This run uses the ASAP7 PDK with modified .lib files. The gates' delay, capacitance and power values were changed, so the results differ from those of the original ASAP7. The other PDK files (.lef, .gds, wire RC) are unchanged.

### src/rtl/reg_mask_encoder_if.sv
// Handshake bundle between a mask producer and the register index consumer.
// The producer loads a 32-bit bitmap; the encoder streams back one index per handshake.
interface reg_mask_encoder_if;
    logic [31:0] mask_in;
    logic        load;
    logic        load_ready;
    logic        abort;
    logic [4:0]  idx;
    logic        idx_valid;
    logic        idx_ready;
    logic        last;
    logic        done;
    logic        busy;

    modport master (
        output mask_in, load, abort, idx_ready,
        input  load_ready, idx, idx_valid, last, done, busy
    );

    modport slave (
        input  mask_in, load, abort, idx_ready,
        output load_ready, idx, idx_valid, last, done, busy
    );
endinterface

### src/rtl/reg_mask_encoder.sv
// Register bitmap to index stream encoder for load/store-multiple sequencing.
// Emits each set bit of a captured mask once, in ascending or descending order.
module reg_mask_encoder #(
    parameter bit MSB_FIRST = 1'b0
) (
    input logic               clk,
    input logic               rst_n,
    reg_mask_encoder_if.slave bus
);

    typedef enum logic {
        IDLE = 1'b0,
        EMIT = 1'b1
    } state_e;

    state_e      state_q, state_d;
    logic [31:0] pending_q, pending_d;
    logic        done_q, done_d;
    logic [4:0]  sel;
    logic        one_left;
    logic        emit;

    // Later matches win, so the scan direction picks lowest or highest bit.
    always_comb begin
        sel = '0;
        if (MSB_FIRST) begin
            for (int i = 0; i < 32; i++) begin
                if (pending_q[i]) sel = 5'(i);
            end
        end else begin
            for (int i = 31; i >= 0; i--) begin
                if (pending_q[i]) sel = 5'(i);
            end
        end
    end

    assign one_left = (pending_q != '0) &&
                      ((pending_q & (pending_q - 32'd1)) == '0);

    always_ff @(posedge clk or negedge rst_n) begin
        if (!rst_n) begin
            state_q   <= IDLE;
            pending_q <= '0;
            done_q    <= 1'b0;
        end else begin
            state_q   <= state_d;
            pending_q <= pending_d;
            done_q    <= done_d;
        end
    end

    always_comb begin
        state_d   = state_q;
        pending_d = pending_q;
        done_d    = 1'b0;
        if (bus.abort) begin
            state_d   = IDLE;
            pending_d = '0;
        end else begin
            case (state_q)
                IDLE: begin
                    if (bus.load) begin
                        if (bus.mask_in != '0) begin
                            pending_d = bus.mask_in;
                            state_d   = EMIT;
                        end else begin
                            done_d = 1'b1;
                        end
                    end
                end
                EMIT: begin
                    if (bus.idx_ready) begin
                        pending_d = pending_q & ~(32'd1 << sel);
                        if (one_left) begin
                            state_d = IDLE;
                            done_d  = 1'b1;
                        end
                    end
                end
                default: state_d = IDLE;
            endcase
        end
    end

    assign emit = (state_q == EMIT);

    always_comb begin
        bus.load_ready = !emit;
        bus.busy       = emit;
        bus.idx_valid  = emit;
        bus.idx        = emit ? sel : 5'd0;
        bus.last       = emit && one_left;
        bus.done       = done_q;
    end

endmodule
### src/flat_wrapper.sv
// flat-port wrapper written by rule: the top's interface ports become plain ports
module reg_mask_encoder_flat 
#(
    parameter bit MSB_FIRST = 1'b0
)
  (clk, rst_n, bus_mask_in, bus_load, bus_abort, bus_idx_ready, bus_load_ready, bus_idx, bus_idx_valid, bus_last, bus_done, bus_busy);
  reg_mask_encoder_if bus_i ();
  input logic clk;
  input logic rst_n;
  input wire logic [$bits(bus_i.mask_in)-1:0] bus_mask_in;
  input wire logic [$bits(bus_i.load)-1:0] bus_load;
  input wire logic [$bits(bus_i.abort)-1:0] bus_abort;
  input wire logic [$bits(bus_i.idx_ready)-1:0] bus_idx_ready;
  output wire logic [$bits(bus_i.load_ready)-1:0] bus_load_ready;
  output wire logic [$bits(bus_i.idx)-1:0] bus_idx;
  output wire logic [$bits(bus_i.idx_valid)-1:0] bus_idx_valid;
  output wire logic [$bits(bus_i.last)-1:0] bus_last;
  output wire logic [$bits(bus_i.done)-1:0] bus_done;
  output wire logic [$bits(bus_i.busy)-1:0] bus_busy;
  assign bus_i.mask_in = bus_mask_in;
  assign bus_i.load = bus_load;
  assign bus_i.abort = bus_abort;
  assign bus_i.idx_ready = bus_idx_ready;
  assign bus_load_ready = bus_i.load_ready;
  assign bus_idx = bus_i.idx;
  assign bus_idx_valid = bus_i.idx_valid;
  assign bus_last = bus_i.last;
  assign bus_done = bus_i.done;
  assign bus_busy = bus_i.busy;
  reg_mask_encoder #(.MSB_FIRST(MSB_FIRST)) u_core (.clk(clk), .rst_n(rst_n), .bus(bus_i));
endmodule
### config.mk
export PLATFORM = asap7
export DESIGN_NAME = reg_mask_encoder_flat
export DESIGN_NICKNAME = d
export VERILOG_FILES = /design/src/rtl/reg_mask_encoder_if.sv /design/src/rtl/reg_mask_encoder.sv /design/src/flat_wrapper.sv
export SDC_FILE = /design/constraint.sdc
export NUM_CORES = 1
export LEC_CHECK = 0
export BC_NLDM_LIB_FILES = /design/modified/asap7sc7p5t_AO_RVT_FF_nldm_211120.lib /design/modified/asap7sc7p5t_INVBUF_RVT_FF_nldm_220122.lib /design/modified/asap7sc7p5t_OA_RVT_FF_nldm_211120.lib /design/modified/asap7sc7p5t_SIMPLE_RVT_FF_nldm_211120.lib /design/modified/asap7sc7p5t_SEQ_RVT_FF_nldm_220123.lib
export BUFFER_PORTS_ARGS = -buffer_cell BUFx2_ASAP7_75t_R
export CORE_MARGIN = 1
export CORE_UTILIZATION = 30
export CORNER = BC
export DETAILED_ROUTE_END_ITERATION = 10
export PLACE_DENSITY = 0.6
export SLEW_MARGIN = 20
export SYNTH_ARGS = -nofsm -noshare
export SYNTH_HDL_FRONTEND = slang
export SYNTH_SLANG_ARGS = --single-unit
### constraint.sdc
# times in ps, capacitances in fF
create_clock -name clk -period 556 [get_ports clk]
set_input_delay 111.2 -clock clk [delete_from_list [all_inputs] [get_ports clk]]
set_output_delay 111.2 -clock clk [all_outputs]
set_load 0.5 [all_outputs]
### asap7_excerpts/config.mk
# From asap7/config.mk (excerpt)
# A value set with ?= is a default, which the design's own settings replace.
export DONT_USE_CELLS          = *x1p*_ASAP7* *xp*_ASAP7*
export DONT_USE_CELLS          += SDF* ICG*
export IO_PLACER_H             ?= M4
export IO_PLACER_V             ?= M5
export PLACE_DENSITY ?= 0.60
export MIN_ROUTING_LAYER       ?= M2
export MIN_CLK_ROUTING_LAYER   ?= M4
export MAX_ROUTING_LAYER       ?= M7
### asap7_excerpts/tech.lef
# From asap7/lef/asap7_tech_1x_201209.lef (excerpt)
LAYER M2
  TYPE ROUTING ;
  DIRECTION HORIZONTAL ;
  WIDTH 0.018 ;
  PITCH 0.045 0.036 ;
END M2
LAYER M3
  TYPE ROUTING ;
  DIRECTION VERTICAL ;
  PITCH 0.036 ;
  WIDTH 0.018 ;
END M3
LAYER M4
  TYPE ROUTING ;
  DIRECTION HORIZONTAL ;
  PITCH 0.048 ;
  WIDTH 0.024 ;
END M4
LAYER M5
  TYPE ROUTING ;
  DIRECTION VERTICAL ;
  PITCH 0.048 ;
  WIDTH 0.024 ;
END M5
LAYER M6
  TYPE ROUTING ;
  DIRECTION HORIZONTAL ;
  PITCH 0.064 ;
  WIDTH 0.032 ;
END M6
LAYER M7
  TYPE ROUTING ;
  DIRECTION VERTICAL ;
  PITCH 0.064 ;
  WIDTH 0.032 ;
  TYPE ROUTING ;
  DIRECTION VERTICAL ;
END M7
# From asap7/lef/asap7sc7p5t_28_R_1x_220121a.lef (excerpt)
SITE asap7sc7p5t
  CLASS CORE ;
  SIZE 0.054 BY 0.270 ;
END asap7sc7p5t
### asap7_excerpts/setRC.tcl
# From asap7/setRC.tcl (excerpt)
# Resistance in kohm and capacitance in fF, per um of wire. Final timing uses extracted values instead.
set_layer_rc -layer M2 -resistance 4.62311E-02 -capacitance 1.84542E-01
set_layer_rc -layer M3 -resistance 3.63251E-02 -capacitance 1.53955E-01
set_layer_rc -layer M4 -resistance 2.03083E-02 -capacitance 1.89434E-01
set_layer_rc -layer M5 -resistance 1.93005E-02 -capacitance 1.71593E-01
set_layer_rc -layer M6 -resistance 1.18619E-02 -capacitance 1.76146E-01
set_layer_rc -layer M7 -resistance 1.25311E-02 -capacitance 1.47030E-01
set_wire_rc -signal -resistance 3.23151E-02 -capacitance 1.73323E-01
set_wire_rc -clock -resistance 5.13971E-02 -capacitance 1.44549E-01
### asap7_excerpts/modified/cells.lib
/* Modified .lib (not the original ASAP7 values) */
/* An excerpt, not the whole library; the values are the modified ones that the flow read. Cells:
   for some kinds of gate, the type with the most total area after synthesis (run 1). Some cells of
   the worst setup path after synthesis (run 1) are included. Some of that path's arcs have their
   delay table, with only the index points near the path's slews and loads. Where several tables fit
   an arc's edges, the slowest sets its delay; tables that set no delay on this path are left out.
   Further tables are examples, with their first few index points only. All files have the units and
   conditions of the first. Everything else is left out. */
/* /design/modified/asap7sc7p5t_AO_RVT_FF_nldm_211120.lib (modified) */
library (asap7sc7p5t_AO_RVT_FF_nldm_211120) {
  delay_model : table_lookup;
  capacitive_load_unit (1,ff);
  leakage_power_unit : "1pW";
  time_unit : "1ps";
  voltage_unit : "1V";
  input_threshold_pct_fall : 50;
  input_threshold_pct_rise : 50;
  nom_voltage : 0.77;
  output_threshold_pct_fall : 50;
  output_threshold_pct_rise : 50;
  slew_lower_threshold_pct_fall : 10;
  slew_lower_threshold_pct_rise : 10;
  slew_upper_threshold_pct_fall : 90;
  slew_upper_threshold_pct_rise : 90;
  lu_table_template (delay_template_7x7_x1) {
    variable_1 : input_net_transition;
    variable_2 : total_output_net_capacitance;
  }
  power_lut_template (power_template_7x7_x1) {
    variable_1 : input_transition_time;
    variable_2 : total_output_net_capacitance;
  }
  cell (AO21x1_ASAP7_75t_R) {
    area : 0.08748;
    leakage_power () {
      value : 81.1949;
    }
    pin (Y) {
      direction : output;
      function : "(A1 * A2) + (B)";
      max_capacitance : 46.08;
      timing () {
        related_pin : "A1";
        timing_sense : positive_unate;
        timing_type : combinational;
        cell_fall (delay_template_7x7_x1) {
          index_1 ("10, 20, 40");
          index_2 ("0.72, 1.44");
          values ( \
            "26.6168, 30.3056", \
            "31.4778, 35.1968", \
            "38.59, 42.3926" \
          );
        }
      }
      timing () {
        related_pin : "B";
        timing_sense : positive_unate;
        timing_type : combinational;
        when : "(!A1 * A2)";
        cell_fall (delay_template_7x7_x1) {
          index_1 ("5, 10, 20");
          index_2 ("0.72, 1.44");
          values ( \
            "25.3262, 29.0154", \
            "27.2102, 30.9023", \
            "30.7399, 34.4687" \
          );
        }
      }
      internal_power () {
        related_pin : "B";
        when : "(!A1 * !A2)";
        rise_power (power_template_7x7_x1) {
          index_1 ("5, 10, 20");
          index_2 ("0.72, 1.44, 2.88");
          values ( \
            "0.127054, 0.133031, 0.138215", \
            "0.120954, 0.125872, 0.131237", \
            "0.117382, 0.12184, 0.127506" \
          );
        }
      }
    }
    pin (A1) {
      direction : input;
      capacitance : 0.427806;
    }
    pin (A2) {
      direction : input;
      capacitance : 0.437579;
    }
    pin (B) {
      direction : input;
      capacitance : 0.437779;
    }
  }
}
/* /design/modified/asap7sc7p5t_INVBUF_RVT_FF_nldm_220122.lib (modified) */
library (asap7sc7p5t_INVBUF_RVT_FF_nldm_211120) {
  lu_table_template (delay_template_7x7_x1) {
    variable_1 : input_net_transition;
    variable_2 : total_output_net_capacitance;
  }
  cell (BUFx2_ASAP7_75t_R) {
    area : 0.0729;
    leakage_power () {
      value : 103.505;
    }
    pin (Y) {
      direction : output;
      function : "A";
      max_capacitance : 92.16;
    }
    pin (A) {
      direction : input;
      capacitance : 0.54819;
    }
  }
  cell (BUFx4f_ASAP7_75t_R) {
    area : 0.11664;
    pin (Y) {
      direction : output;
      function : "A";
      max_capacitance : 184.32;
      timing () {
        related_pin : "A";
        timing_sense : positive_unate;
        timing_type : combinational;
        cell_fall (delay_template_7x7_x1) {
          index_1 ("10, 20, 40");
          index_2 ("2.88, 5.76, 11.52, 23.04");
          values ( \
            "16.8261, 19.3694, 23.7399, 31.8298", \
            "20.3763, 22.8687, 27.2565, 35.2991", \
            "25.6612, 28.3323, 32.8513, 41.0635" \
          );
        }
      }
    }
    pin (A) {
      direction : input;
      capacitance : 1.03545;
    }
  }
  cell (INVx1_ASAP7_75t_R) {
    area : 0.04374;
    leakage_power () {
      value : 54.4691;
    }
    pin (Y) {
      direction : output;
      function : "!A";
      max_capacitance : 46.08;
      timing () {
        related_pin : "A";
        timing_sense : negative_unate;
        timing_type : combinational;
        cell_rise (delay_template_7x7_x1) {
          index_1 ("5, 10");
          index_2 ("0.72, 1.44");
          values ( \
            "6.53804, 9.02404", \
            "8.3986, 11.141" \
          );
        }
      }
    }
    pin (A) {
      direction : input;
      capacitance : 0.560647;
    }
  }
}
/* /design/modified/asap7sc7p5t_OA_RVT_FF_nldm_211120.lib (modified) */
library (asap7sc7p5t_OA_RVT_FF_nldm_211120) {
  lu_table_template (delay_template_7x7_x1) {
    variable_1 : input_net_transition;
    variable_2 : total_output_net_capacitance;
  }
  cell (OA21x2_ASAP7_75t_R) {
    area : 0.10206;
    leakage_power () {
      value : 114.841;
    }
    pin (Y) {
      direction : output;
      function : "(A1 * B) + (A2 * B)";
      max_capacitance : 92.16;
      timing () {
        related_pin : "A1";
        timing_sense : positive_unate;
        timing_type : combinational;
        cell_rise (delay_template_7x7_x1) {
          index_1 ("5, 10");
          index_2 ("1.44, 2.88, 5.76");
          values ( \
            "16.4113, 19.0666, 23.615", \
            "17.9448, 20.6007, 25.1455" \
          );
        }
      }
    }
    pin (A1) {
      direction : input;
      capacitance : 0.587439;
    }
    pin (A2) {
      direction : input;
      capacitance : 0.616065;
    }
    pin (B) {
      direction : input;
      capacitance : 0.604505;
    }
  }
}
/* /design/modified/asap7sc7p5t_SIMPLE_RVT_FF_nldm_211120.lib (modified) */
library (asap7sc7p5t_SIMPLE_RVT_FF_nldm_250407) {
  lu_table_template (delay_template_7x7) {
    variable_1 : input_net_transition;
    variable_2 : total_output_net_capacitance;
  }
  power_lut_template (power_template_7x7) {
    variable_1 : input_transition_time;
    variable_2 : total_output_net_capacitance;
  }
  cell (AND3x1_ASAP7_75t_R) {
    area : 0.08748;
    pin (Y) {
      direction : output;
      function : "(A * B * C)";
      max_capacitance : 46.08;
      timing () {
        related_pin : "C";
        timing_sense : positive_unate;
        timing_type : combinational;
        cell_fall (delay_template_7x7) {
          index_1 ("10, 20, 40");
          index_2 ("0.72, 1.44, 2.88");
          values ( \
            "14.544, 16.7096, 20.6368", \
            "17.7318, 19.9333, 23.8954", \
            "22.2101, 24.4913, 28.5196" \
          );
        }
      }
    }
    pin (A) {
      direction : input;
      capacitance : 0.470392;
    }
    pin (B) {
      direction : input;
      capacitance : 0.440962;
    }
    pin (C) {
      direction : input;
      capacitance : 0.4647;
    }
  }
  cell (AND4x1_ASAP7_75t_R) {
    area : 0.10206;
    cell_leakage_power : 60.2405;
    leakage_power () {
      value : 60.2405;
    }
    pin (Y) {
      direction : output;
      function : "(A * B * C * D)";
      max_capacitance : 46.08;
    }
    pin (A) {
      direction : input;
      capacitance : 0.473465;
    }
    pin (B) {
      direction : input;
      capacitance : 0.441978;
    }
    pin (C) {
      direction : input;
      capacitance : 0.44072;
    }
    pin (D) {
      direction : input;
      capacitance : 0.45364;
    }
  }
  cell (MAJx2_ASAP7_75t_R) {
    area : 0.13122;
    cell_leakage_power : 203.87;
    leakage_power () {
      value : 203.87;
    }
    pin (Y) {
      direction : output;
      function : "(A * B) + (A * C) + (B * C)";
      max_capacitance : 92.16;
      timing () {
        related_pin : "A";
        timing_sense : positive_unate;
        timing_type : combinational;
        cell_rise (delay_template_7x7) {
          index_1 ("5, 10");
          index_2 ("1.44, 2.88, 5.76");
          values ( \
            "22.7743, 26.2978, 32.3254", \
            "24.7536, 28.2717, 34.2846" \
          );
        }
      }
    }
    pin (A) {
      direction : input;
      capacitance : 0.587479;
    }
    pin (B) {
      direction : input;
      capacitance : 1.11312;
    }
    pin (C) {
      direction : input;
      capacitance : 0.958583;
    }
  }
  cell (NAND2x1_ASAP7_75t_R) {
    area : 0.08748;
    cell_leakage_power : 101.502;
    leakage_power () {
      value : 101.502;
    }
    pin (Y) {
      direction : output;
      function : "(!A) + (!B)";
      max_capacitance : 46.08;
      timing () {
        related_pin : "A";
        timing_sense : negative_unate;
        timing_type : combinational;
        cell_rise (delay_template_7x7) {
          index_1 ("5, 10, 20");
          index_2 ("0.72, 1.44, 2.88");
          values ( \
            "7.75494, 9.7572, 13.6493", \
            "9.39398, 11.4082, 15.3268", \
            "12.2943, 14.6909, 18.764" \
          );
        }
      }
      internal_power () {
        related_pin : "B";
        rise_power (power_template_7x7) {
          index_1 ("5, 10");
          index_2 ("0.72, 1.44");
          values ( \
            "0.173525, 0.189719", \
            "0.158265, 0.172315" \
          );
        }
      }
    }
    pin (A) {
      direction : input;
      capacitance : 0.766076;
    }
    pin (B) {
      direction : input;
      capacitance : 0.76719;
    }
  }
  cell (NOR2x1_ASAP7_75t_R) {
    area : 0.08748;
    cell_leakage_power : 83.4887;
    leakage_power () {
      value : 83.4887;
    }
    pin (Y) {
      direction : output;
      function : "(!A * !B)";
      max_capacitance : 46.08;
      timing () {
        related_pin : "A";
        timing_sense : negative_unate;
        timing_type : combinational;
        cell_rise (delay_template_7x7) {
          index_1 ("5, 10");
          index_2 ("0.72, 1.44, 2.88");
          values ( \
            "10.0221, 12.8124, 18.2699", \
            "11.8222, 14.7016, 20.1864" \
          );
        }
      }
    }
    pin (A) {
      direction : input;
      capacitance : 0.893341;
    }
    pin (B) {
      direction : input;
      capacitance : 0.905436;
    }
  }
  cell (OR4x1_ASAP7_75t_R) {
    area : 0.10206;
    cell_leakage_power : 80.5823;
    leakage_power () {
      value : 80.5823;
    }
    pin (Y) {
      direction : output;
      function : "(A) + (B) + (C) + (D)";
      max_capacitance : 46.08;
      timing () {
        related_pin : "D";
        timing_sense : positive_unate;
        timing_type : combinational;
        cell_fall (delay_template_7x7) {
          index_1 ("5, 10, 20");
          index_2 ("0.72, 1.44, 2.88");
          values ( \
            "47.6427, 53.024, 61.8261", \
            "49.1294, 54.5068, 63.2995", \
            "51.946, 57.3381, 66.1305" \
          );
        }
      }
    }
    pin (A) {
      direction : input;
      capacitance : 0.571529;
    }
    pin (B) {
      direction : input;
      capacitance : 0.533871;
    }
    pin (C) {
      direction : input;
      capacitance : 0.532731;
    }
    pin (D) {
      direction : input;
      capacitance : 0.548485;
    }
  }
  cell (OR5x1_ASAP7_75t_R) {
    area : 0.11664;
    pin (Y) {
      direction : output;
      function : "(A) + (B) + (C) + (D) + (E)";
      max_capacitance : 46.08;
      timing () {
        related_pin : "E";
        timing_sense : positive_unate;
        timing_type : combinational;
        cell_fall (delay_template_7x7) {
          index_1 ("5, 10, 20");
          index_2 ("0.72, 1.44, 2.88");
          values ( \
            "58.9205, 64.858, 74.4915", \
            "60.4831, 66.4058, 76.0596", \
            "63.2028, 69.1302, 78.7706" \
          );
        }
      }
    }
    pin (A) {
      direction : input;
      capacitance : 0.493586;
    }
    pin (B) {
      direction : input;
      capacitance : 0.454556;
    }
    pin (C) {
      direction : input;
      capacitance : 0.452812;
    }
    pin (D) {
      direction : input;
      capacitance : 0.453166;
    }
    pin (E) {
      direction : input;
      capacitance : 0.488635;
    }
  }
  cell (TIEHIx1_ASAP7_75t_R) {
    area : 0.04374;
    cell_leakage_power : 1.1416;
    leakage_power () {
      value : 1.1416;
    }
    pin (H) {
      direction : output;
      function : "1";
    }
  }
}
/* /design/modified/asap7sc7p5t_SEQ_RVT_FF_nldm_220123.lib (modified) */
library (asap7sc7p5t_SEQ_RVT_FF_nldm_220123) {
  lu_table_template (delay_template_7x7) {
    variable_1 : input_net_transition;
    variable_2 : total_output_net_capacitance;
  }
  power_lut_template (passive_power_template_7x1) {
    variable_1 : input_transition_time;
  }
  cell (DFFASRHQNx1_ASAP7_75t_R) {
    area : 0.37908;
    leakage_power () {
      value : 192.578;
    }
    pin (QN) {
      direction : output;
      function : "IQN";
      max_capacitance : 46.08;
      timing () {
        related_pin : "CLK";
        timing_sense : non_unate;
        timing_type : rising_edge;
        cell_rise (delay_template_7x7) {
          index_1 ("5, 10");
          index_2 ("0.72, 1.44");
          values ( \
            "58.3714, 63.9518", \
            "60.7652, 66.3616" \
          );
        }
      }
    }
    pin (CLK) {
      direction : input;
      capacitance : 0.347175;
      internal_power () {
        when : "(!D * !RESETN * !SETN * !QN)";
        rise_power (passive_power_template_7x1) {
          index_1 ("5, 10");
          values ( \
            "0.291015, 0.286804" \
          );
        }
      }
    }
    pin (D) {
      direction : input;
      capacitance : 0.430166;
    }
    pin (RESETN) {
      direction : input;
      capacitance : 0.554007;
    }
    pin (SETN) {
      direction : input;
      capacitance : 0.803477;
    }
    ff (IQN,IQNN) {
      clear : "!SETN";
      clocked_on : "CLK";
      next_state : "!D";
      preset : "!RESETN";
    }
  }
}
(results with the modified .lib)
== The excerpt's cells in the synthesized netlist (run 1) ==
{| class="wikitable"
|+ Instances and area
! cell !! count !! total area (µm²)
|-
| DFFASRHQNx1 || 34 || 12.889
|-
| AO21x1 || 38 || 3.324
|-
| NAND2x1 || 36 || 3.149
|-
| OA21x2 || 30 || 3.062
|-
| AND4x1 || 22 || 2.245
|-
| AND3x1 || 19 || 1.662
|-
| NOR2x1 || 15 || 1.312
|-
| BUFx2 || 16 || 1.166
|-
| INVx1 || 20 || 0.875
|-
| MAJx2 || 4 || 0.525
|-
| OR4x1 || 5 || 0.510
|-
| OR5x1 || 4 || 0.467
|-
| BUFx4f || 1 || 0.117
|-
| TIEHIx1 || 1 || 0.044
|-
| other types (12) || 78 || 9.317
|-
| total || 323 || 40.664
|}

== Worst setup path after synthesis (run 1), arc by arc ==
OpenSTA, ideal clock, no wires.

* Path kind: input -> register
* Input arrival: 111.2 ps

{| class="wikitable"
|+ Arcs
! cell !! arc !! edges !! input transition (ps) !! output load (fF) !! arc delay (ps) !! output arrival (ps)
|-
| OR4x1 || D -> Y || fall -> fall || 0.0 || 0.49 || 44.4 || 155.6
|-
| OR5x1 || E -> Y || fall -> fall || 16.3 || 0.55 || 60.8 || 216.4
|-
| OR4x1 || D -> Y || fall -> fall || 19.4 || 1.78 || 59.3 || 275.7
|-
| AND3x1 || C -> Y || fall -> fall || 28.8 || 1.26 || 21.4 || 297.1
|-
| BUFx6f || A -> Y || fall -> fall || 10.2 || 3.92 || 16.2 || 313.3
|-
| AO21x1 || B -> Y || fall -> fall || 7.8 || 1.26 || 29.2 || 342.5
|-
| BUFx6f || A -> Y || fall -> fall || 17.3 || 8.09 || 21.3 || 363.8
|-
| BUFx4f || A -> Y || fall -> fall || 12.2 || 7.49 || 21.4 || 385.2
|-
| AO21x1 || A1 -> Y || fall -> fall || 14.7 || 0.75 || 29.1 || 414.3
|-
| AOI21x1 || A2 -> Y || fall -> rise || 14.1 || 0.43 || 14.6 || 428.9
|}

* Arrival: 428.9 ps
* Data required time: 530.3 ps
* Path slack: 101.4 ps

(results with the modified .lib)
==> results.ini, run 1 <==
[route]
top_layer_used=M5
m3WireLength_um=469
wl_m2_um=453
drc=0
drt_wl_total_um=1066
wl_per_cell_um=2.239
vias_per_cell=7.376
num_vias=3511
dr.pass1.iters=4
detail-route-antenna-nets=0
m4_length_um=114
detailedRoute.firstIterationViolations=69

[cts]
cts_setup_buffers=0
ctsHoldBuffers=0
cts-root-buf=BUFx4
ctsResizeCount=0
cts_tree=done
cts_sinks=34
path_clk_slew_ps=16
cts_buffer_depth=2
insertion_delay_ps=47
cts_buffers=5
htreeDepth=2

[yosys]
yosysUniqueCellTypes=26
yosysSeqAreaShare_pct=31.70
yosysWarnings=1
syn_inst=323
syn_area_um2=40.66
ys_seq_elements=34
avgSynthCellArea_um2=0.1259

[power]
p_leak_nw=25.92
vdd_ir_drop_max_v=0.0009824
powerDensity_nw_per_um2=4607

[sta]
clock_skew_ps=2.454
setup_viol=0
finalMaxSlewViolations=0
slew_headroom_pct=64.53
fin_crit_ps=493.9
worst_pin_slew_ps=113.5
max_freq_mhz=2025
setup_tns_ps=0
rsz0062_at_grt=false
finalHoldViolCount=0
period_share_pct=88.83

[placed_design]
io_buffer_count=46
place.gp.congestion=0.5731
dp_cells=469
dp_hpwl_um=777.6

[run_status]
status=finished, final reports clean

[critical_path]
crit_fanout=11
worstSetupPathType=register to primary output
crit_arrival_ps=383
cp_top_family=simple AND/OR/NAND/NOR gates
cp.buffers_inverters=1
crit_slowest_cell=DFFASRHQNx1
cp-end-kind=primary output
cp-start-kind=register
crit_chain=AND4x1 > AND5x1 > AO21x1 > OA21x2 > AND5x1 > AND4x1 > BUFx2
critPathRequiredTime_ps=445
max_stage_delay_ps=100

[layout]
nNetsFinal=429
syn_to_final_growth_pct=15.92
drive_gt1_share_pct=31.38
final_cells=476
num_antenna_cells=0

[floorplan]
die_area_um2=186.1
die_h_um=13.64
fp.dieW_um=13.64
core_area_um2=131.7
initial_core_util_pct=30.89
rows=42
io-pin-count=47

[global_route]
groute.usage.overall_pct=7.061
grt_overflow_total=0
grt_max_degree=47
grt_pass1_wl_um=1633
grt_pass1_vias=3138

[min_path]
min_path_type=primary input to async pin

[job]
maxCapViolCount=0

## sequential cells by signal, indices dropped and copies added, names as in the netlist
register,cells
u_core.bus.busy,1
u_core.pending_q,32
u_core.bus.done,1
## path summary, 6_finish.rpt
kind / endpoint / depth (start not counted) / startpoint / slack (ps)
min reg2reg: u_core.pending_q[27]$_DFFE_PN0P_ / 1 / u_core.pending_q[27]$_DFFE_PN0P_ / 84
max: bus_last / 7 / u_core.pending_q[4]$_DFFE_PN0P_ / 62
max in group asynchronous: u_core.pending_q[20]$_DFFE_PN0P_ / 1 / rst_n / 467
min: u_core.pending_q[1]$_DFFE_PN0P_ / 1 / rst_n / 64
max reg2reg: u_core.bus.done$_DFF_PN0_ / 8 / u_core.pending_q[4]$_DFFE_PN0P_ / 184
min in group clk: u_core.pending_q[5]$_DFFE_PN0P_ / 3 / bus_mask_in[5] / 77
## Yosys cell counts
library cell	number	share of area (%)
NAND2x1	36	7.7
OR4x1	5	1.3
BUFx4f	1	0.29
INVx1	20	2.2
OR2x2	2	0.43
AO21x1	38	8.2
OA211x2	15	4.3
OR5x1	4	1.1
AOI21x1	9	2.6
TIEHIx1	1	0.11
DFFASRHQNx1	34	32
BUFx6f	4	1.4
AND4x1	22	5.5
MAJx2	4	1.3
AND2x2	14	3.0
AOI22x1	3	1.1
OAI21x1	13	3.7
NOR3x1	1	0.39
AND5x1	4	1.1
BUFx2	16	2.9
OA21x2	30	7.5
AND3x1	19	4.1
AO32x1	5	1.4
OA22x2	1	0.36
NOR2x1	15	3.2
AOI211x1	7	3.0
## where the power goes
group	leakage (nW)	total (mW)	internal (mW)	switching, mW
clock network	0.660	0.0468	0.0213	0.0255
registers	3.62	0.0693	0.0584	0.0109
logic	21.6	0.101	0.0529	0.0481
total	25.9	0.217	0.133	0.0844
## through the flow
stage	setup slack [ps]	hold slack (ps)	utilization (%)	cell area [µm²]	total power [mW]
after floorplan	101.4	76.01	-	42.11	0.1527
after global placement	65.97	83.54	35.24	46.39	0.1704
after detailed placement	60.90	83.06	35.24	46.39	0.1704
after CTS	62.54	64.40	35.80	47.14	0.2176
after global routing	50.34	65.24	35.80	47.14	0.2271
final	62.11	64.00	35.80	47.14	0.2172
## cells by family after synthesis
logic type,Yosys count,synth area share [%]
AO/OA/AOI/OAI,121,32.20
flip-flops,34,31.70
AND/OR/NAND/NOR,122,27.97
buffers and inverters,41,6.741
other,1,0.1076
adder cells (fa/ha/maj),4,1.291
## routing by layer
metal	global-route usage (%)	vias to the layer above
M4	1.815	23
M1	-	1288
M6	0	0
M2	18.49	1968
M7	0	-
M5	1.828	0
M3	12.48	232
## layout make-up
type,instances,area (µm²)
repair buffers,50,3.703
flip-flops and latches,34,12.89
well taps,84,2.449
inverters,20,0.8748
fillers,683,84.52
multi-input cells,247,24.99
clock buffers,7,0.7436
tie cells,34,1.487
## placed cells by master, fill, tap and decap left out, types with 3 or more instances in the layout
cell type / count
BUFx3: 4
AO32x1: 5
AND3x1: 19
AND5x1: 4
OA211x2: 15
AND2x2: 14
DFFASRHQNx1: 34
NOR2x1: 15
OA21x2: 30
OR5x1: 4
AOI22x1: 3
AOI21x1: 9
BUFx2: 46
AND4x1: 22
AOI211x1: 7
NAND2x1: 36
TIEHIx1: 34
OR4x1: 5
BUFx4: 5
OAI21x1: 13
MAJx2: 4
INVx1: 20
AO21x1: 38
## worst register-to-register path, stage delays in order, from the launching register on
cell and delay [ps]:
DFFASRHQNx1 100, AND4x1 55, AND5x1 47, AO21x1 34
OA21x2 19, AND5x1 33, AND4x1 30, AND2x2 21
OA21x2 16
Power figures use the tool's default switching activity.
==> inputs of run 2 (changes only) <==
Clock period 556 ps to 540 ps, I/O delays scaled along.
(results with the modified .lib)
==> results.ini, run 2 (synthesis gave the netlist of run 1 again) <==
[sta]
period_share_pct=90.85
finalMaxSlewViolations=0  ; unchanged
max_freq_mhz=2038
setup_tns_ps=0  ; unchanged
setup_viol=0  ; unchanged
fin_crit_ps=490.6
worst_pin_slew_ps=110.0  ; -3.473 ps
rsz0062_at_grt=false
finalHoldViolCount=0  ; unchanged
slew_headroom_pct=65.62  ; +1.1 points
clock_skew_ps=4.136  ; +1.683 ps

[power]
pwr-share-clk_pct=24.0  ; +2.4 points
cell_internal_pwr_mw=0.1410  ; +6.3%
vdd_ir_drop_max_v=0.001011  ; +2.9%
p_sw_share_pct=38.66  ; -0.22 points
powerDensity_nw_per_um2=4858  ; +5.4%
combPwrFrac_pct=45.0  ; -1.5 points
p_seq_share_pct=31.0  ; -0.9 points
p_total_mw=0.2300  ; +5.9%
p_leak_nw=26.22  ; +1.2%
p_sw_mw=0.08890  ; +5.3%

[cts]
cts_buffer_depth=2  ; unchanged
insertion_delay_ps=49  ; +2 ps
ctsResizeCount=0  ; unchanged
htreeDepth=2  ; unchanged
cts_buffers=5  ; unchanged
ctsHoldBuffers=0  ; unchanged
cts-root-buf=BUFx4
cts_tree=done
path_clk_slew_ps=19  ; +3 ps
cts_setup_buffers=0  ; unchanged
cts_sinks=34  ; unchanged

[layout]
top_register=u_core.pending_q
final_cell_mix=BUFx2, AO21x1, NAND2x1, DFFASRHQNx1, TIEHIx1
syn_to_final_growth_pct=16.42
final_cells=477  ; +0.21%
num_antenna_cells=0  ; unchanged
fillCellCount=682  ; -0.15%
drive_gt1_share_pct=31.55  ; +0.17 points
final_common_cell=BUFx2
nNetsFinal=429  ; unchanged
largest_register_ffs=32  ; unchanged

[route]
m4_length_um=108  ; -5.3%
num_vias=3526  ; +0.43%
detail-route-antenna-nets=0  ; unchanged
drt_wl_total_um=1021  ; -4.2%
vias_per_cell=7.392  ; +0.22%
wl_per_cell_um=2.140  ; -4.4%
detailedRoute.firstIterationViolations=111  ; +61%
wl_m2_um=435  ; -4.0%
drc=0  ; unchanged
m3WireLength_um=447  ; -4.7%
dr.pass1.iters=4  ; unchanged

[global_route]
grt_overflow_total=0  ; unchanged
groute.usage.overall_pct=6.800  ; -0.26 points
grt_util_m2_pct=17.75  ; -0.74 points
grtUsagem4_pct=1.815  ; unchanged
grt_pass1_wl_um=1594  ; -2.4%
grt_pass1_vias=3172  ; +1.1%
grt_max_degree=47  ; unchanged
grt_use_m3_pct=11.96  ; -0.52 points
grt_busiest_layer=M2

[floorplan]
die_area_um2=186.1  ; unchanged
die_h_um=13.64  ; unchanged
fp.dieW_um=13.64  ; unchanged
core_area_um2=131.7  ; unchanged
rows=42  ; unchanged
initial_core_util_pct=30.89  ; unchanged
io-pin-count=47  ; unchanged

[placed_design]
io_buffer_count=46  ; unchanged
dp_cells=469  ; unchanged
place.gp.congestion=0.5809  ; +1.4%
dp_hpwl_um=757  ; -2.6%

[job]
maxCapViolCount=0  ; unchanged

[min_path]
min_path_type=primary input to async pin

[critical_path]
critPathRequiredTime_ps=432  ; -13 ps
worstSetupPathType=register to primary output
cp-start-kind=register
crit_arrival_ps=383  ; about the same
cp-end-kind=primary output
crit_fanout=11  ; unchanged

[run_status]
status=finished, final reports clean

## run 2: metrics by stage
step,utilization (%),area (µm²),hold slack (ps),setup slack (ps)
global route,35.96,47.34,57.42,43.15
detailed placement,35.28,46.45,83.39,41.81
finish,35.96,47.34,54.38,49.38
floorplan,-,42.11,76.01,88.60
global placement,35.28,46.45,83.95,49.41
CTS,35.96,47.34,59.60,53.32
## run 2: path summary, 6_finish.rpt
check / cells past startpoint / slack (ps) / to / start
hold reg to reg: 1 / 85 / u_core.pending_q[27]$_DFFE_PN0P_ / u_core.pending_q[27]$_DFFE_PN0P_
max in group asynchronous: 1 / 452 / u_core.pending_q[17]$_DFFE_PN0P_ / rst_n
hold / removal: 1 / 54 / u_core.pending_q[1]$_DFFE_PN0P_ / rst_n
setup reg to reg: 8 / 169 / u_core.bus.done$_DFF_PN0_ / u_core.pending_q[4]$_DFFE_PN0P_
min in group clk: 3 / 71 / u_core.pending_q[5]$_DFFE_PN0P_ / bus_mask_in[5]
setup / recovery: 7 / 49 / bus_last / u_core.pending_q[1]$_DFFE_PN0P_
## run 2: area by class of cell
cell class	instances	area [µm²]	share of cell area (%)
Clock buffer	6	0.7436	1.571
Clock inverter	2	0.1458	0.3080
Inverter	20	0.8748	1.848
Multi-Input combinational cell	247	24.99	52.79
Sequential cell	34	12.89	27.23
Tap cell	84	2.449	5.174
Tie cell	34	1.487	3.141
Timing Repair Buffer	50	3.762	7.946
## run 2: power by group through the flow
stage          Clock, mW  Combinational, mW  Sequential, mW
5_1_grt           0.0587              0.108          0.0721
4_1_cts           0.0558              0.103          0.0712
3_5_place_dp           0              0.102          0.0725
6_report          0.0552              0.103          0.0713
3_3_place_gp           0              0.102          0.0725
2_1_floorplan          0             0.0875          0.0697
## run 2: worst max-delay path: stages (launching register included)
cell and delay [ps]:
DFFASRHQNx1 102, AND4x1 51, AND5x1 44, AO21x1 34, OA21x2 19, AND5x1 32
AND4x1 30, BUFx2 18
## run 2: layer usage
layer,vias up,share of wire [%]
M1,1289,-
M3,251,44
M5,0,2.9
M6,0,0
M7,-,0
M4,28,11
M2,1958,43
==> inputs of run 3 (changes only) <==
Settings changed: PLACE_DENSITY 0.6 to 0.62.
Clock period 540 ps to 430 ps, I/O delays scaled along.
(results with the modified .lib)
==> results.ini, run 3 (synthesis gave the netlist of run 1 again) <==
[run_status]
status=finished, final reports clean

[sta]
slew_headroom_pct=63.15  ; -2.5 points
max_freq_mhz=2352
worst_pin_slew_ps=117.9  ; +7.888 ps
setup_viol=0  ; unchanged
setup_slack_ps=4.873  ; -44.51 ps
finalMaxSlewViolations=0  ; unchanged
fin_crit_ps=425.1
clock_skew_ps=2.325  ; -1.812 ps
finalHoldViolCount=0  ; unchanged
rsz0062_at_grt=true
period_share_pct=98.87

[route]
wl_m2_um=444  ; +2.1%
detail-route-antenna-nets=0  ; unchanged
drt_wl_total_um=1089  ; +6.7%
detailedRoute.firstIterationViolations=108  ; -2.7%
vias_per_cell=7.250  ; -1.9%
drc=0  ; unchanged
dr.pass1.iters=3  ; -1
num_vias=3748  ; +6.3%
wl_per_cell_um=2.106  ; -1.6%
m4_length_um=134  ; +24%
m3WireLength_um=480  ; +7.4%

[layout]
final_cell_area_um2=51.04  ; +7.8%
final_cells=517  ; +8.4%
final_common_cell=BUFx2
final_util_pct=38.77  ; +2.8 points
fillCellCount=704  ; +3.2%
num_antenna_cells=0  ; unchanged
top_register=u_core.pending_q
drive_gt1_share_pct=39.49  ; +7.9 points
final_cell_mix=BUFx2, BUFx3, AO21x1, NAND2x1
largest_register_ffs=32  ; unchanged
nNetsFinal=469  ; +9.3%
syn_to_final_growth_pct=25.53

[critical_path]
r2r_cells=9  ; +1
cp-start-kind=register
crit_fanout=6  ; -5
r2r_end=u_core.bus.done$_DFF_PN0_
crit_arrival_ps=339  ; -43 ps
critPathRequiredTime_ps=344  ; -88 ps
cp-end-kind=primary output
regToRegStartpoint=u_core.pending_q[10]$_DFFE_PN0P_
worstSetupPathType=register to primary output
rrSetupSlack_ps=100  ; -69 ps

[cts]
path_clk_slew_ps=16  ; -3 ps
cts_tree=done
cts-root-buf=BUFx4
cts_buffers=5  ; unchanged
cts_buffer_depth=2  ; unchanged
insertion_delay_ps=47  ; about the same
cts_sinks=34  ; unchanged
htreeDepth=2  ; unchanged

[global_route]
grt_pass1_wl_um=1713  ; +7.5%
grt_pass1_vias=3316  ; +4.5%
groute.usage.overall_pct=7.335  ; +0.53 points
grt_overflow_total=0  ; unchanged
grt_max_degree=47  ; unchanged

[placed_design]
io_buffer_count=46  ; unchanged
place_ws_ps=-14.90  ; -56.71 ps
place_area_um2=49.43  ; +6.4%
dp_hpwl_um=806  ; +6.5%
dp_cells=503  ; +7.2%
place.gp.congestion=0.5691  ; -2.0%

[power]
powerDensity_nw_per_um2=5822  ; +20%
vdd_ir_drop_max_v=0.001122  ; +11%
p_leak_nw=31.03  ; +18%

[floorplan]
die_h_um=13.64  ; unchanged
initial_core_util_pct=30.89  ; unchanged
rows=42  ; unchanged
core_area_um2=131.7  ; unchanged
die_area_um2=186.1  ; unchanged
io-pin-count=47  ; unchanged
fp.dieW_um=13.64  ; unchanged

[min_path]
min_path_type=primary input to async pin

[job]
maxCapViolCount=0  ; unchanged

-- run 3: changes by cell type in the layout (fill, tap and decap cells not counted), sizes merged --
cell  change
INV       -2
BUF      +42
-- run 3: layout make-up --
type | count | area [µm²] | share of cell area (%)
multi-input combinational | 247 | 25.25 | 49.47
sequential | 34 | 12.89 | 25.25
timing repair buffer | 90 | 7.275 | 14.25
tap | 84 | 2.449 | 4.799
tie | 34 | 1.487 | 2.913
inverter | 20 | 0.8748 | 1.714
clock buffer | 8 | 0.8165 | 1.600
-- run 3: worst max-delay path, cell delays in order (launching register included) --
cell         delay (ps)
DFFASRHQNx1          63
BUFx3                22
AND4x2               37
AND3x2               32
AND3x1               29
MAJx2                26
AO32x1               33
AND4x1               31
BUFx3                17
-- run 3: power breakdown --
group | switching (mW) | internal [mW] | leakage [nW]
registers | 0.00783 | 0.0755 | 3.62
clock network | 0.0347 | 0.0305 | 0.725
logic | 0.0722 | 0.0764 | 26.7
-- run 3: timing repair --
action / 4_1_cts / 5_1_grt
gates resized for setup: 0 / 8
setup buffers: 2 / 4
pin swaps: 1 / 7
setup endpoints to repair: 1 / 1
hold endpoints to repair: 0 / 0
hold buffers: 0 / 0
-- run 3: per-stage QoR --
stage	power, mW	hold slack [ps]	TNS [ps]
2_1_floorplan	0.1975	59.29	0
3_3_place_gp	0.2276	83.41	-123.5
3_5_place_dp	0.2283	83.41	-195.2
4_1_cts	0.2931	40.50	0
5_1_grt	0.3089	41.54	-2.781
6_report	0.2972	39.48	0
-- run 3: worst max path at each step --
stage                                                start                                to  slack [ps]  cells after the start
after global placement                     bus_mask_in[15]  u_core.pending_q[17]$_DFFE_PN0P_         -11                     10
after detailed placement                   bus_mask_in[15]  u_core.pending_q[17]$_DFFE_PN0P_         -15                     10
after floorplan                            bus_mask_in[15]   u_core.pending_q[2]$_DFFE_PN0P_         0.6                     10
after CTS                 u_core.pending_q[10]$_DFFE_PN0P_                          bus_last         0.5                      8
after global routing      u_core.pending_q[10]$_DFFE_PN0P_                          bus_last          -3                      8
final                     u_core.pending_q[10]$_DFFE_PN0P_                          bus_last           5                      8
-- run 3: per-layer routing --
| layer | vias to the layer above | share of wire (%) | GRT usage [%] |
|---|---|---|---|
| M7 | - | 0 | 0 |
| M6 | 0 | 0.092 | 0 |
| M5 | 2 | 2.7 | 1.920 |
| M4 | 30 | 12 | 2.252 |
| M3 | 276 | 44 | 13.09 |
| M2 | 2071 | 41 | 18.70 |
| M1 | 1369 | - | - |
